`config.mk`:
```
export PLATFORM = asap7
export DESIGN_NAME = nn_req_scheduler
export DESIGN_NICKNAME = d
export VERILOG_FILES = /design/src/rtl/nn_req_scheduler_pkg.sv /design/src/rtl/nn_req_scheduler_rr_arbiter.sv /design/src/rtl/nn_req_scheduler.sv
export SDC_FILE = /design/constraint.sdc
export NUM_CORES = 1
export LEC_CHECK = 0
export BUFFER_PORTS_ARGS = -buffer_cell BUFx2_ASAP7_75t_R
export CAP_MARGIN = 20
export CORE_MARGIN = 1
export CORE_UTILIZATION = 55
export CORNER = BC
export CTS_BUF_LIST = BUFx16f_ASAP7_75t_R
export DETAILED_ROUTE_END_ITERATION = 6
export HOLD_SLACK_MARGIN = 15.0
export PLACE_DENSITY = 0.86
export SETUP_SLACK_MARGIN = 10.0
export SLEW_MARGIN = 5
export SYNTH_ARGS = -nofsm -noshare
export SYNTH_HDL_FRONTEND = slang
export SYNTH_SLANG_ARGS = --single-unit
```
`constraint.sdc`:
```
# times in ps, capacitances in fF
create_clock -name CLK100MHZ -period 410 [get_ports CLK100MHZ]
set_input_delay 61.5 -clock CLK100MHZ [delete_from_list [all_inputs] [get_ports CLK100MHZ]]
set_output_delay 61.5 -clock CLK100MHZ [all_outputs]
set_load 3 [all_outputs]
```
`src/rtl/nn_req_scheduler_pkg.sv`:
```
// ============================================================================
// Module : nn_sched_pkg
// Brief  : Shared state encoding, default timeout and index decode helper for
//          the perceptron request scheduler.
// Rev    : 1.0  initial release
// ============================================================================
`default_nettype none

package nn_sched_pkg;

    localparam int c_default_timeout = 1024;
    localparam int c_max_nreq        = 8;

    localparam logic [1:0] c_st_idle  = 2'd0;
    localparam logic [1:0] c_st_issue = 2'd1;
    localparam logic [1:0] c_st_wait  = 2'd2;
    localparam logic [1:0] c_st_resp  = 2'd3;

    typedef enum logic [1:0] {
        ST_IDLE  = c_st_idle,
        ST_ISSUE = c_st_issue,
        ST_WAIT  = c_st_wait,
        ST_RESP  = c_st_resp
    } state_t;

    // Decodes an index into a one-hot vector sized for the largest requester count.
    function automatic logic [c_max_nreq-1:0] onehot_idx(input logic [2:0] idx);
        return {{(c_max_nreq-1){1'b0}}, 1'b1} << idx;
    endfunction

endpackage

`default_nettype wire

```
`src/rtl/nn_req_scheduler_rr_arbiter.sv`:
```
// ============================================================================
// Module : rr_arbiter
// Brief  : Combinational round-robin pick; searches from last_grant+1 with wrap.
// Rev    : 1.0  initial release
// ============================================================================
`default_nettype none

module rr_arbiter #(
    parameter int NREQ = 4,
    parameter int IW   = (NREQ > 1) ? $clog2(NREQ) : 1
) (
    input  logic [NREQ-1:0] req,
    input  logic [IW-1:0]   last_grant,
    output logic [IW-1:0]   gnt_idx,
    output logic            gnt_valid
);

    always_comb begin
        int k;
        k         = 0;
        gnt_valid = 1'b0;
        gnt_idx   = '0;
        // Offset 1 first so the previous winner is considered last.
        for (int i = 1; i <= NREQ; i++) begin
            k = int'(last_grant) + i;
            if (k >= NREQ) k = k - NREQ;
            if (!gnt_valid && req[IW'(k)]) begin
                gnt_valid = 1'b1;
                gnt_idx   = IW'(k);
            end
        end
    end

endmodule

`default_nettype wire

```
`src/rtl/nn_req_scheduler.sv`:
```
// ============================================================================
// Module : nn_req_scheduler
// Brief  : Round-robin sharing of one perceptron4 among NREQ requesters, with
//          start pulse, done wait with timeout, and per-request ack/status.
// Rev    : 1.0  initial release
// ============================================================================
`default_nettype none

module nn_req_scheduler
    import nn_sched_pkg::*;
#(
    parameter int NREQ    = 4,
    parameter int TIMEOUT = c_default_timeout,
    parameter int TOW     = $clog2(TIMEOUT),
    parameter int ERRW    = 8
) (
    input  logic            CLK100MHZ,
    input  logic            rst,
    input  logic [NREQ-1:0] req,
    output logic [NREQ-1:0] ack,
    output logic            rsp_out,
    output logic            rsp_err,
    output logic            busy,
    output logic            nn_start,
    input  logic            nn_done,
    input  logic            nn_out,
    output logic [ERRW-1:0] err_cnt
);

    localparam int IW = $clog2(NREQ);

    state_t          r_state;
    state_t          w_state_next;
    logic [IW-1:0]   r_idx;
    logic [IW-1:0]   r_last_grant;
    logic [TOW-1:0]  r_tcnt;
    logic [NREQ-1:0] r_ack;
    logic            r_rsp_out;
    logic            r_rsp_err;
    logic            r_busy;
    logic            r_nn_start;
    logic [ERRW-1:0] r_err_cnt;

    logic [IW-1:0]   w_gnt_idx;
    logic            w_gnt_valid;
    logic            w_done_hit;
    logic            w_tmo_hit;

    rr_arbiter #(.NREQ(NREQ), .IW(IW)) u_arb (
        .req        (req),
        .last_grant (r_last_grant),
        .gnt_idx    (w_gnt_idx),
        .gnt_valid  (w_gnt_valid)
    );

    always_comb begin
        w_state_next = r_state;
        w_done_hit   = 1'b0;
        w_tmo_hit    = 1'b0;
        case (r_state)
            ST_IDLE:  if (w_gnt_valid) w_state_next = ST_ISSUE;
            ST_ISSUE: w_state_next = ST_WAIT;
            ST_WAIT: begin
                // Done takes precedence over a timeout in the same cycle.
                if (nn_done) begin
                    w_done_hit   = 1'b1;
                    w_state_next = ST_RESP;
                end else if (r_tcnt == TOW'(TIMEOUT - 1)) begin
                    w_tmo_hit    = 1'b1;
                    w_state_next = ST_RESP;
                end
            end
            ST_RESP:  w_state_next = ST_IDLE;
            default:  w_state_next = ST_IDLE;
        endcase
    end

    always_ff @(posedge CLK100MHZ) begin
        if (rst) begin
            r_state      <= ST_IDLE;
            r_idx        <= '0;
            r_last_grant <= IW'(NREQ - 1);
            r_tcnt       <= '0;
            r_ack        <= '0;
            r_rsp_out    <= 1'b0;
            r_rsp_err    <= 1'b0;
            r_busy       <= 1'b0;
            r_nn_start   <= 1'b0;
            r_err_cnt    <= '0;
        end else begin
            r_state    <= w_state_next;
            r_busy     <= (w_state_next != ST_IDLE);
            r_nn_start <= (w_state_next == ST_ISSUE);
            r_ack      <= (w_state_next == ST_RESP) ? NREQ'(onehot_idx(3'(r_idx))) : '0;

            if (r_state == ST_IDLE && w_gnt_valid) r_idx <= w_gnt_idx;
            if (r_state == ST_RESP) r_last_grant <= r_idx;

            if (r_state == ST_ISSUE) begin
                r_tcnt <= '0;
            end else if (r_state == ST_WAIT && !w_done_hit && !w_tmo_hit) begin
                r_tcnt <= r_tcnt + 1'b1;
            end

            if (w_done_hit) begin
                r_rsp_out <= nn_out;
                r_rsp_err <= 1'b0;
            end else if (w_tmo_hit) begin
                r_rsp_out <= 1'b0;
                r_rsp_err <= 1'b1;
                if (r_err_cnt != '1) r_err_cnt <= r_err_cnt + 1'b1;
            end
        end
    end

    assign ack      = r_ack;
    assign rsp_out  = r_rsp_out;
    assign rsp_err  = r_rsp_err;
    assign busy     = r_busy;
    assign nn_start = r_nn_start;
    assign err_cnt  = r_err_cnt;

endmodule

`default_nettype wire

```
# ---- Word level (Yosys, flattened, before mapping)
# Cells that the tools add are included.
dict set report totals {
  regBits 32
  inputBits 8
}
dict set report classes {
  add_sub_neg 10
  shifts 1
  magnitude_cmp 8
  n_reduce_logical 18
  n_bitwise 2
  n_eq_ne 7
  mux 35
}
# cell n
set op_table {}
lappend op_table {{$mux 2} 11}
lappend op_table {{$mux 1} 19}
lappend op_table {{$lt 2x4->1 const B} 4}
lappend op_table {{$add 10x1->10 const B} 1}
lappend op_table {{$eq 10x10->1 const B} 1}
lappend op_table {{$ge 3x3->1 const B} 3}
lappend op_table {{$add 8x1->8 const B} 1}
lappend op_table {{$bmux 1 s2} 4}
lappend op_table {{$ne 8x8->1 const B} 1}
lappend op_table {{$pmux 2 s4} 1}
lappend op_table {{$sub 2x1->2 const B} 4}
lappend op_table {{$add 2x2->3 const B} 2}
lappend op_table {{$eq 2x2->1 const B} 3}
lappend op_table {{$logic_and 1x1->1} 6}
lappend op_table {{$reduce_or 2->1} 3}
lappend op_table {{$logic_not 1->1} 5}
lappend op_table {{$add 2x3->4 const B} 1}
lappend op_table {{$eq 2x1->1 const B} 2}
lappend op_table {{$ge 4x3->1 const B} 1}
lappend op_table {{$reduce_bool 2->1} 2}
lappend op_table {{$shl 1x2->4 const A} 1}
lappend op_table {{$add 2x1->3 const B} 1}
lappend op_table {{$reduce_and 3->1} 1}
lappend op_table {{$logic_not 2->1} 1}
lappend op_table {{$not 1->1} 2}

# ---- Logic depth before layout (Yosys ltp)
# Gate-level depths: netlist of run 1.
dict set report logic_depth {
  depth_word 21
  mapped_depth 6
  ltp_nobuf 5
}

# ---- By module
# A second synthesis of run 1 with hierarchy kept.
dict set report unflattened {
  cells_unflattened 190
  area_unflattened_um2 23.678
}
# mod cells_each instances seq_area_each_um2 area_per_inst_um2
set by_module_without_submodules {}
lappend by_module_without_submodules {nn_req_scheduler 174 1 9.331 22.380}
lappend by_module_without_submodules {rr_arbiter 16 1 0.000 1.298}

# ---- Least setup slack after synthesis of run 1
# OpenSTA, ideal clock, no wires.
dict set report synth_timing {
  path_kind {flip-flop to flip-flop}
  from {register r_tcnt[8]}
  to {register r_err_cnt[2] (netlist: err_cnt[2])}
  stages_incl_launch_ff 7
  setup_slack_ps 202.4
  setup_time_ps 15.2
  arrival_ps 192.4
  path_cell_list {DFFHQNx1 -> OR5x1 -> OR5x1 -> BUFx3 -> OR4x1 -> NAND2x1 -> AND3x2}
}
dict set report synth_via {
  elab_chain_cells 5
}
# item line
set synth_lines {}
lappend synth_lines {{from (decl)} nn_req_scheduler.sv:36} ;# logic [TOW-1:0] r_tcnt;
lappend synth_lines {{from (signal assigned)} nn_req_scheduler.sv:102} ;# r_tcnt <= r_tcnt + 1'b1;
lappend synth_lines {{$eq 10x10->1} nn_req_scheduler.sv:68} ;# end else if (r_tcnt == TOW'(TIMEOUT - 1)) begin
lappend synth_lines {{$mux 1} nn_req_scheduler.sv:68}
lappend synth_lines {{$mux 1} nn_req_scheduler.sv:65} ;# if (nn_done) begin
lappend synth_lines {{$mux 1} nn_req_scheduler.sv:60} ;# case (r_state)
lappend synth_lines {{$reduce_and 3->1 (no line)} -}
lappend synth_lines {{to (signal assigned)} nn_req_scheduler.sv:111} ;# if (r_err_cnt != '1) r_err_cnt <= r_err_cnt + 1'b1;
lappend synth_lines {{to (decl)} nn_req_scheduler.sv:42} ;# logic [ERRW-1:0] r_err_cnt;
# Every way passes these cells.
# A chain may end at the register's enable or synchronous reset.

# ---- Worst setup path after layout of run 1
dict set report layout_timing {
  from {register r_tcnt[8]}
  to {register r_err_cnt[3] (netlist: err_cnt[3])}
}
# The elaborated chain is that of the path after synthesis.

==> impl_metrics.yaml, run 1 <==
power:
  ir_drop_mv: 3.588
  clock_power_share_pct: 52.6
  p_leak_nw: 16.23
  swShare_pct: 22.52
  power_switching_uw: 81.45
  seq_power_share_pct: 37.1
  combPwrFrac_pct: 10.3
  powerDensity_nw_per_um2: 13700
  internal_power_uw: 280.1
  power_uw: 361.6
worst_setup_path:
  reg2reg_slack_ps: 193
  crit_start: "r_tcnt[8]"
  criticalPathCategory: "flip-flop to flip-flop"
  crit_path_end_kind: "flip-flop"
  crit_path_start_kind: "flip-flop"
  reg2reg_to: "err_cnt[3]"
  crit_required_ps: 431
  arrival_ps: 238
  ff2ff_path_depth: 5
  r2r-start: "r_tcnt[8]"
  cp-endpoint: "err_cnt[3]"
  path_max_fanout: 7
cells_and_area:
  layout-drive-gt1-share_pct: 29.95
  layout_commonest_cell: "DFFHQNx1"
  mostFrequentLayoutCells: "DFFHQNx1, INVx1, BUFx2"
  diodes: 0
  fin_util_pct: 67.88
  syn_to_final_growth_pct: 21.14
  fin_nets: 204
grt:
  grt_pass1_vias: 1465
  m3_usage_pct: 13.16
  use_m4_pct: 3.110
  grt_max_degree: 13
  gr-total-overflow: 0
  grt_pass1_wl_um: 598
  grtUsageTotal_pct: 6.864
  grt-busiest-layer: "M2"
  grt_use_m2_pct: 14.14
flow_run:
  maxCapViolations: 0
cts:
  clock_path_buffers: 2
  root_buffer: "BUFx16f"
  cts_resized: 0
  clkTransAtPathRegs_ps: 8
  h-tree-depth: 2
  cts_tree: "done"
  ctsHoldBuffers: 0
  clock_sinks: 32
  clk-insertion-delay-late_ps: 31
  cts_buffers: 5
  postCtsSetupBuffers: 0
synth:
  syn_area_um2: 21.80
  synth_cells: 172
  synth_flop_cell: "DFFHQNx1"
  syn_nets: 180
  syn_avg_cell_area_um2: 0.1267
  async_reset_ff_share_pct: 0
  synth_seq_area_share_pct: 42.81
  ys_ff_latch: 32
  yosys_warnings: 1
  synth_cell_types: 27
placement:
  place.gp.congestion: 0.4645
  portBuffers: 23
  dp_hpwl_um: 260
route:
  drt-m2-wl_um: 133
  routed_wl_um: 346
  detail_route.vias_per_cell: 6.202
  ant_nets: 0
  wl_m4_um: 27
  vias: 1507
  drc: 0
  dr.pass1.iters: 3
  wl_per_cell_um: 1.424
  drt_iter0_drc: 47
  wl_m3_um: 166
sta:
  drv_slew: 0
  setup_viol: 0
  timing.final.crit_period_ps: 216.9
  worstMarginPinSlew_ps: 62.74
  hold_violations: 0
  slew_headroom_pct: 80.39
  rsz0062_at_grt: "no"
  clock_skew_ps: 1.959
  fin_crit_sh_pct: 52.89
  fin_setup_tns_ps: 0
  max_clock_freq_mhz: 4611
  hold_ws_ps: 39.42
die:
  rows: 23
  io_pins: 24
  core_area_um2: 38.90
  die_w_um: 8.295
  initial_core_util_pct: 56.03
  die_y_um: 8.295
  die_area_um2: 68.81
outcome:
  status: "complete, no violations"
worst_hold_path:
  hold_class: "flip-flop to flip-flop"
-- stage by stage --
step	cell area, um2	setup WS (ps)	std cells
floorplan	21.80	202.4	172
global placement	24.35	186.2	235
detailed placement	24.35	182.8	235
CTS	26.40	193.6	243
global route	26.40	188.3	243
finish	26.40	193.1	243
-- cell usage after synthesis, types with 2 or more instances --
cell type | number | share of area, %
AO221x1 | 2 | 1.3
NAND2x1 | 7 | 2.8
OR4x1 | 9 | 4.2
OA211x2 | 2 | 1.1
OR2x2 | 4 | 1.6
OR5x1 | 5 | 2.7
OAI21x1 | 8 | 4.3
DFFHQNx1 | 32 | 43
AOI21x1 | 2 | 1.1
XOR2x2 | 2 | 1.5
NOR2x1 | 6 | 2.4
BUFx3 | 2 | 0.80
OR3x1 | 12 | 4.8
INVx1 | 27 | 5.4
OA21x2 | 7 | 3.3
AND2x2 | 8 | 3.2
AND3x1 | 17 | 6.8
AO21x1 | 8 | 3.2
BUFx2 | 4 | 1.3
-- routing by layer --
layer  share of wire (%)  up-vias
M2                    38      792
M6                     0        0
M4                   7.8       19
M7                     0        -
M3                    48       63
M1                     -      633
M5                   5.5        0
-- flip-flops by register name (all words and copies together) (netlist names) --
name and flops:
r_state 2, ack 4, r_last_grant 2, r_idx 2, nn_start 1, rsp_out 1, err_cnt 8, r_tcnt 10
busy 1, rsp_err 1
-- cell type report --
class	count	area, um2
fill	186	12.50
multi-input combinational	107	10.82
sequential	32	9.331
tap	46	1.341
inverter	27	1.181
clock inverter	2	0.1312
timing repair buffer	23	1.677
clock buffer	6	1.925
-- kinds of logic (layout without fill, tap and decap cells) --
group                  after synthesis  in the layout  synth area share [%]
AND/OR/NAND/NOR                     73             73                 31.44
XOR/XNOR                             4              4                 3.010
flip-flops                          32             32                 42.81
AO/OA/AOI/OAI                       30             30                 15.18
buffers and inverters               33             58                 7.559
-- worst max-delay path: stages, from the launching register on --
cell and delay [ps]:
DFFHQNx1 45, OR5x1 42, OR5x1 52, OR3x1 31, XNOR2x2 23, AND2x4 13
-- power by group through the flow --
stage	clock network (mW)	registers, mW	logic, mW
global placement	0	0.137	0.0364
global route	0.195	0.134	0.0387
detailed placement	0	0.137	0.0369
finish	0.190	0.134	0.0371
floorplan	0	0.135	0.0331
CTS	0.191	0.134	0.0371
-- worst min-delay path by stage --
| stage | slack (ps) | from | cells past startpoint | end |
|---|---|---|---|---|
| after global placement | 38 | r_idx[0] | 1 | ack[2] |
| final | 39 | r_idx[0] | 1 | ack[2] |
| after global routing | 41 | r_idx[0] | 1 | ack[0] |
| after detailed placement | 39 | r_idx[0] | 1 | ack[0] |
| after CTS | 39 | r_idx[0] | 1 | ack[0] |
| after floorplan | 38 | r_idx[0] | 1 | ack[2] |
Note: power is estimated with default switching activity, not from simulation.
==> run 2: changes to the inputs <==
--- a/config.mk
+++ b/config.mk
@@ -5,6 +5,7 @@
 export SDC_FILE = /design/constraint.sdc
 export NUM_CORES = 1
 export LEC_CHECK = 0
+export ABC_AREA = 1
 export BUFFER_PORTS_ARGS = -buffer_cell BUFx2_ASAP7_75t_R
 export CAP_MARGIN = 20
 export CORE_MARGIN = 1
@@ -13,7 +14,7 @@
 export CTS_BUF_LIST = BUFx16f_ASAP7_75t_R
 export DETAILED_ROUTE_END_ITERATION = 6
 export HOLD_SLACK_MARGIN = 15.0
-export PLACE_DENSITY = 0.86
+export PLACE_DENSITY = 0.85
 export SETUP_SLACK_MARGIN = 10.0
 export SLEW_MARGIN = 5
 export SYNTH_ARGS = -nofsm -noshare
==> constraint.sdc (replaced) <==
# times in ps, capacitances in fF
create_clock -name CLK100MHZ -period 210 [get_ports CLK100MHZ]
set_input_delay 31.5 -clock CLK100MHZ [delete_from_list [all_inputs] [get_ports CLK100MHZ]]
set_output_delay 31.5 -clock CLK100MHZ [all_outputs]
set_load 3 [all_outputs]
==> run 2 against run 1 <==
Sequential power increased by 100%. Clock power increased by 96%. Die area increased by 22%. Count of clock-buffer cells in the layout unchanged. Via count increased by 14%. Setup slack got worse by 170 ps. Highest routed layer unchanged.
==> impl_metrics.yaml, run 2 <==
outcome:
  status: "complete, no violations"
worst_hold_path:
  min_path_cells: 2
  worstHoldStart: "rst"
  min_to: "rsp_out"
  hold_class: "input pin to flip-flop"
route:
  dr.pass1.iters: 2
  routed_wl_um: 372
  drc: 0
  drt_iter0_drc: 7
  ant_nets: 0
  wl_per_cell_um: 1.236
  vias: 1724
  detail_route.vias_per_cell: 5.728
sta:
  fin_crit_sh_pct: 89.54
  rsz0062_at_grt: "no"
  timing.final.crit_period_ps: 188.0
  hold_violations: 0
  max_clock_freq_mhz: 5318
  slew_headroom_pct: 77.10
  drv_slew: 0
  hold_ws_ps: 18.15
  worstMarginPinSlew_ps: 73.28
  setup_viol: 0
  clock_skew_ps: 2.722
  fin_setup_tns_ps: 0
cells_and_area:
  mostFrequentLayoutCells: "INVx1, DFFHQNx1, NAND2x1"
  layout-drive-gt1-share_pct: 30.92
  diodes: 0
  layout_commonest_cell: "INVx1"
  largest_register_ffs: 10
  fin_nets: 256
  fin_util_pct: 66.78
  regMostFlops: "r_tcnt"
  syn_to_final_growth_pct: 18.33
synth:
  synth_area_leader_cell: "DFFHQNx1"
  synth_simple_gate_area_share_pct: 30.25
  synth_compound_area_share_pct: 23.03
  synth.area.top_cells: "DFFHQNx1, AOI21x1, NAND2x1"
  syn_area_um2: 28.24
  synth_top_area_share_pct: 33.04
  yosys_warnings: 1
  synthXorXnorAreaFrac_pct: 5.111
  synth_seq_area_share_pct: 33.04
  synth.most_common_cell: "INVx1"
  synth_flop_cell: "DFFHQNx1"
  synth_cells: 219
  synth_comb_area_leader: "simple AND/OR/NAND/NOR gates"
  async_reset_ff_share_pct: 0
  syn_avg_cell_area_um2: 0.1290
  ys_ff_latch: 32
  synth_cell_types: 28
  syn_nets: 227
  synthTopCellsByCount: "INVx1, DFFHQNx1, NAND2x1"
  synthAdderAreaFrac_pct: 0
worst_setup_path:
  path_depth: 8
  cp_common_cell: "NAND2x2"
  crit_family: "flip-flops"
  reg2reg_to: "r_idx[0]"
  ff2ff_path_depth: 8
  crit_chain: "INVx6 -> NAND2x2 -> NAND2x1 -> INVx2 -> NAND2x2 -> OAI21x1 -> AO21x1 -> AOI21x1"
  crit_required_ps: 230
  crit_path_start_kind: "flip-flop"
  crit_buf_inv: 2
  reg2reg_slack_ps: 22
  crit_path_end_kind: "flip-flop"
  arrival_ps: 208
  criticalPathCategory: "flip-flop to flip-flop"
  slowest_stage: "DFFHQNx1"
  crit_path_max_incr_delay_ps: 62
  path_max_fanout: 7
  r2r-start: "r_last_grant[0]"
cts:
  clk-insertion-delay-late_ps: 32
  cts_resized: 0
  cts_buffers: 5
  cts_tree: "done"
  clock_path_buffers: 2
  h-tree-depth: 2
  ctsHoldBuffers: 0
  root_buffer: "BUFx16f"
  postCtsSetupBuffers: 0
  clock_sinks: 32
  clkTransAtPathRegs_ps: 8
placement:
  portBuffers: 23
  dp_hpwl_um: 306.6
  place.gp.congestion: 0.5310
flow_run:
  maxCapViolations: 0
power:
  powerDensity_nw_per_um2: 23180
  internal_power_uw: 568.0
  ir_drop_mv: 8.030
  p_leak_nw: 20.79
  power_switching_uw: 206.6
  seq_power_share_pct: 34.9
  clock_power_share_pct: 48.2
  swShare_pct: 26.68
  combPwrFrac_pct: 16.9
grt:
  grt_pass1_vias: 1591
  grt_pass1_wl_um: 654
  gr-total-overflow: 0
  grtUsageTotal_pct: 5.952
  grt_max_degree: 14
die:
  die_y_um: 9.165
  die_w_um: 9.165
  initial_core_util_pct: 56.44
  io_pins: 24
  rows: 26
  die_area_um2: 84.00
  core_area_um2: 50.04
## run 2: worst max path at each step
stage	start	endpoint	slack [ps]
floorplan	r_tcnt[1]	err_cnt[0]	33
global route	r_last_grant[0]	r_idx[0]	13
CTS	r_last_grant[0]	r_idx[0]	22
finish	r_last_grant[0]	r_idx[0]	22
detailed placement	r_last_grant[0]	r_idx[0]	20
global placement	r_last_grant[0]	r_idx[0]	24
## run 2: metrics by stage
stage / std cells / worst slack, ps / area, um2 / power, mW
finish: 301 / 21.96 / 33.42 / 0.7746
global route: 301 / 13.49 / 33.42 / 0.7916
CTS: 301 / 21.71 / 33.42 / 0.7787
detailed placement: 293 / 19.77 / 31.36 / 0.4075
global placement: 293 / 23.65 / 31.36 / 0.4063
floorplan: 219 / 32.56 / 28.24 / 0.3912
## run 2: power groups by stage
stage                     combinational (mW)  sequential (mW)  clock, mW
after detailed placement               0.132            0.276          0
after global placement                 0.131            0.276          0
final                                  0.131            0.270      0.373
after floorplan                        0.119            0.272          0
after CTS                              0.132            0.271      0.376
after global routing                   0.138            0.271      0.383
## run 2: routing by layer
metal  part of all wire, %  track usage [%]  routed length [um]  up-vias
M2                      43            13.34                 159      914
M5                     3.8            2.553                  14        0
M4                     5.6            2.490                  21       17
M3                      48            10.78                 177       51
M1                       -                -                   -      742
M7                       0                0                   0        -
M6                       0                0                   0        0
## run 2: kinds of logic (layout without fill, tap and decap cells)
group | Yosys count | in the layout
AOI/OAI and AO/OA | 58 | 58
xor gates and xnor gates | 9 | 9
buffers and inverters | 44 | 74
DFF | 32 | 32
and+or+nand+nor | 76 | 76
## run 2: final cells by class
class | count | area, um2
fillers | 268 | 16.62
multi-input cells | 143 | 16.49
flip-flops and latches | 32 | 9.331
repair buffers | 27 | 2.085
inverters | 39 | 1.939
clock buffers | 6 | 1.925
well taps | 52 | 1.516
clock inverters | 2 | 0.1312
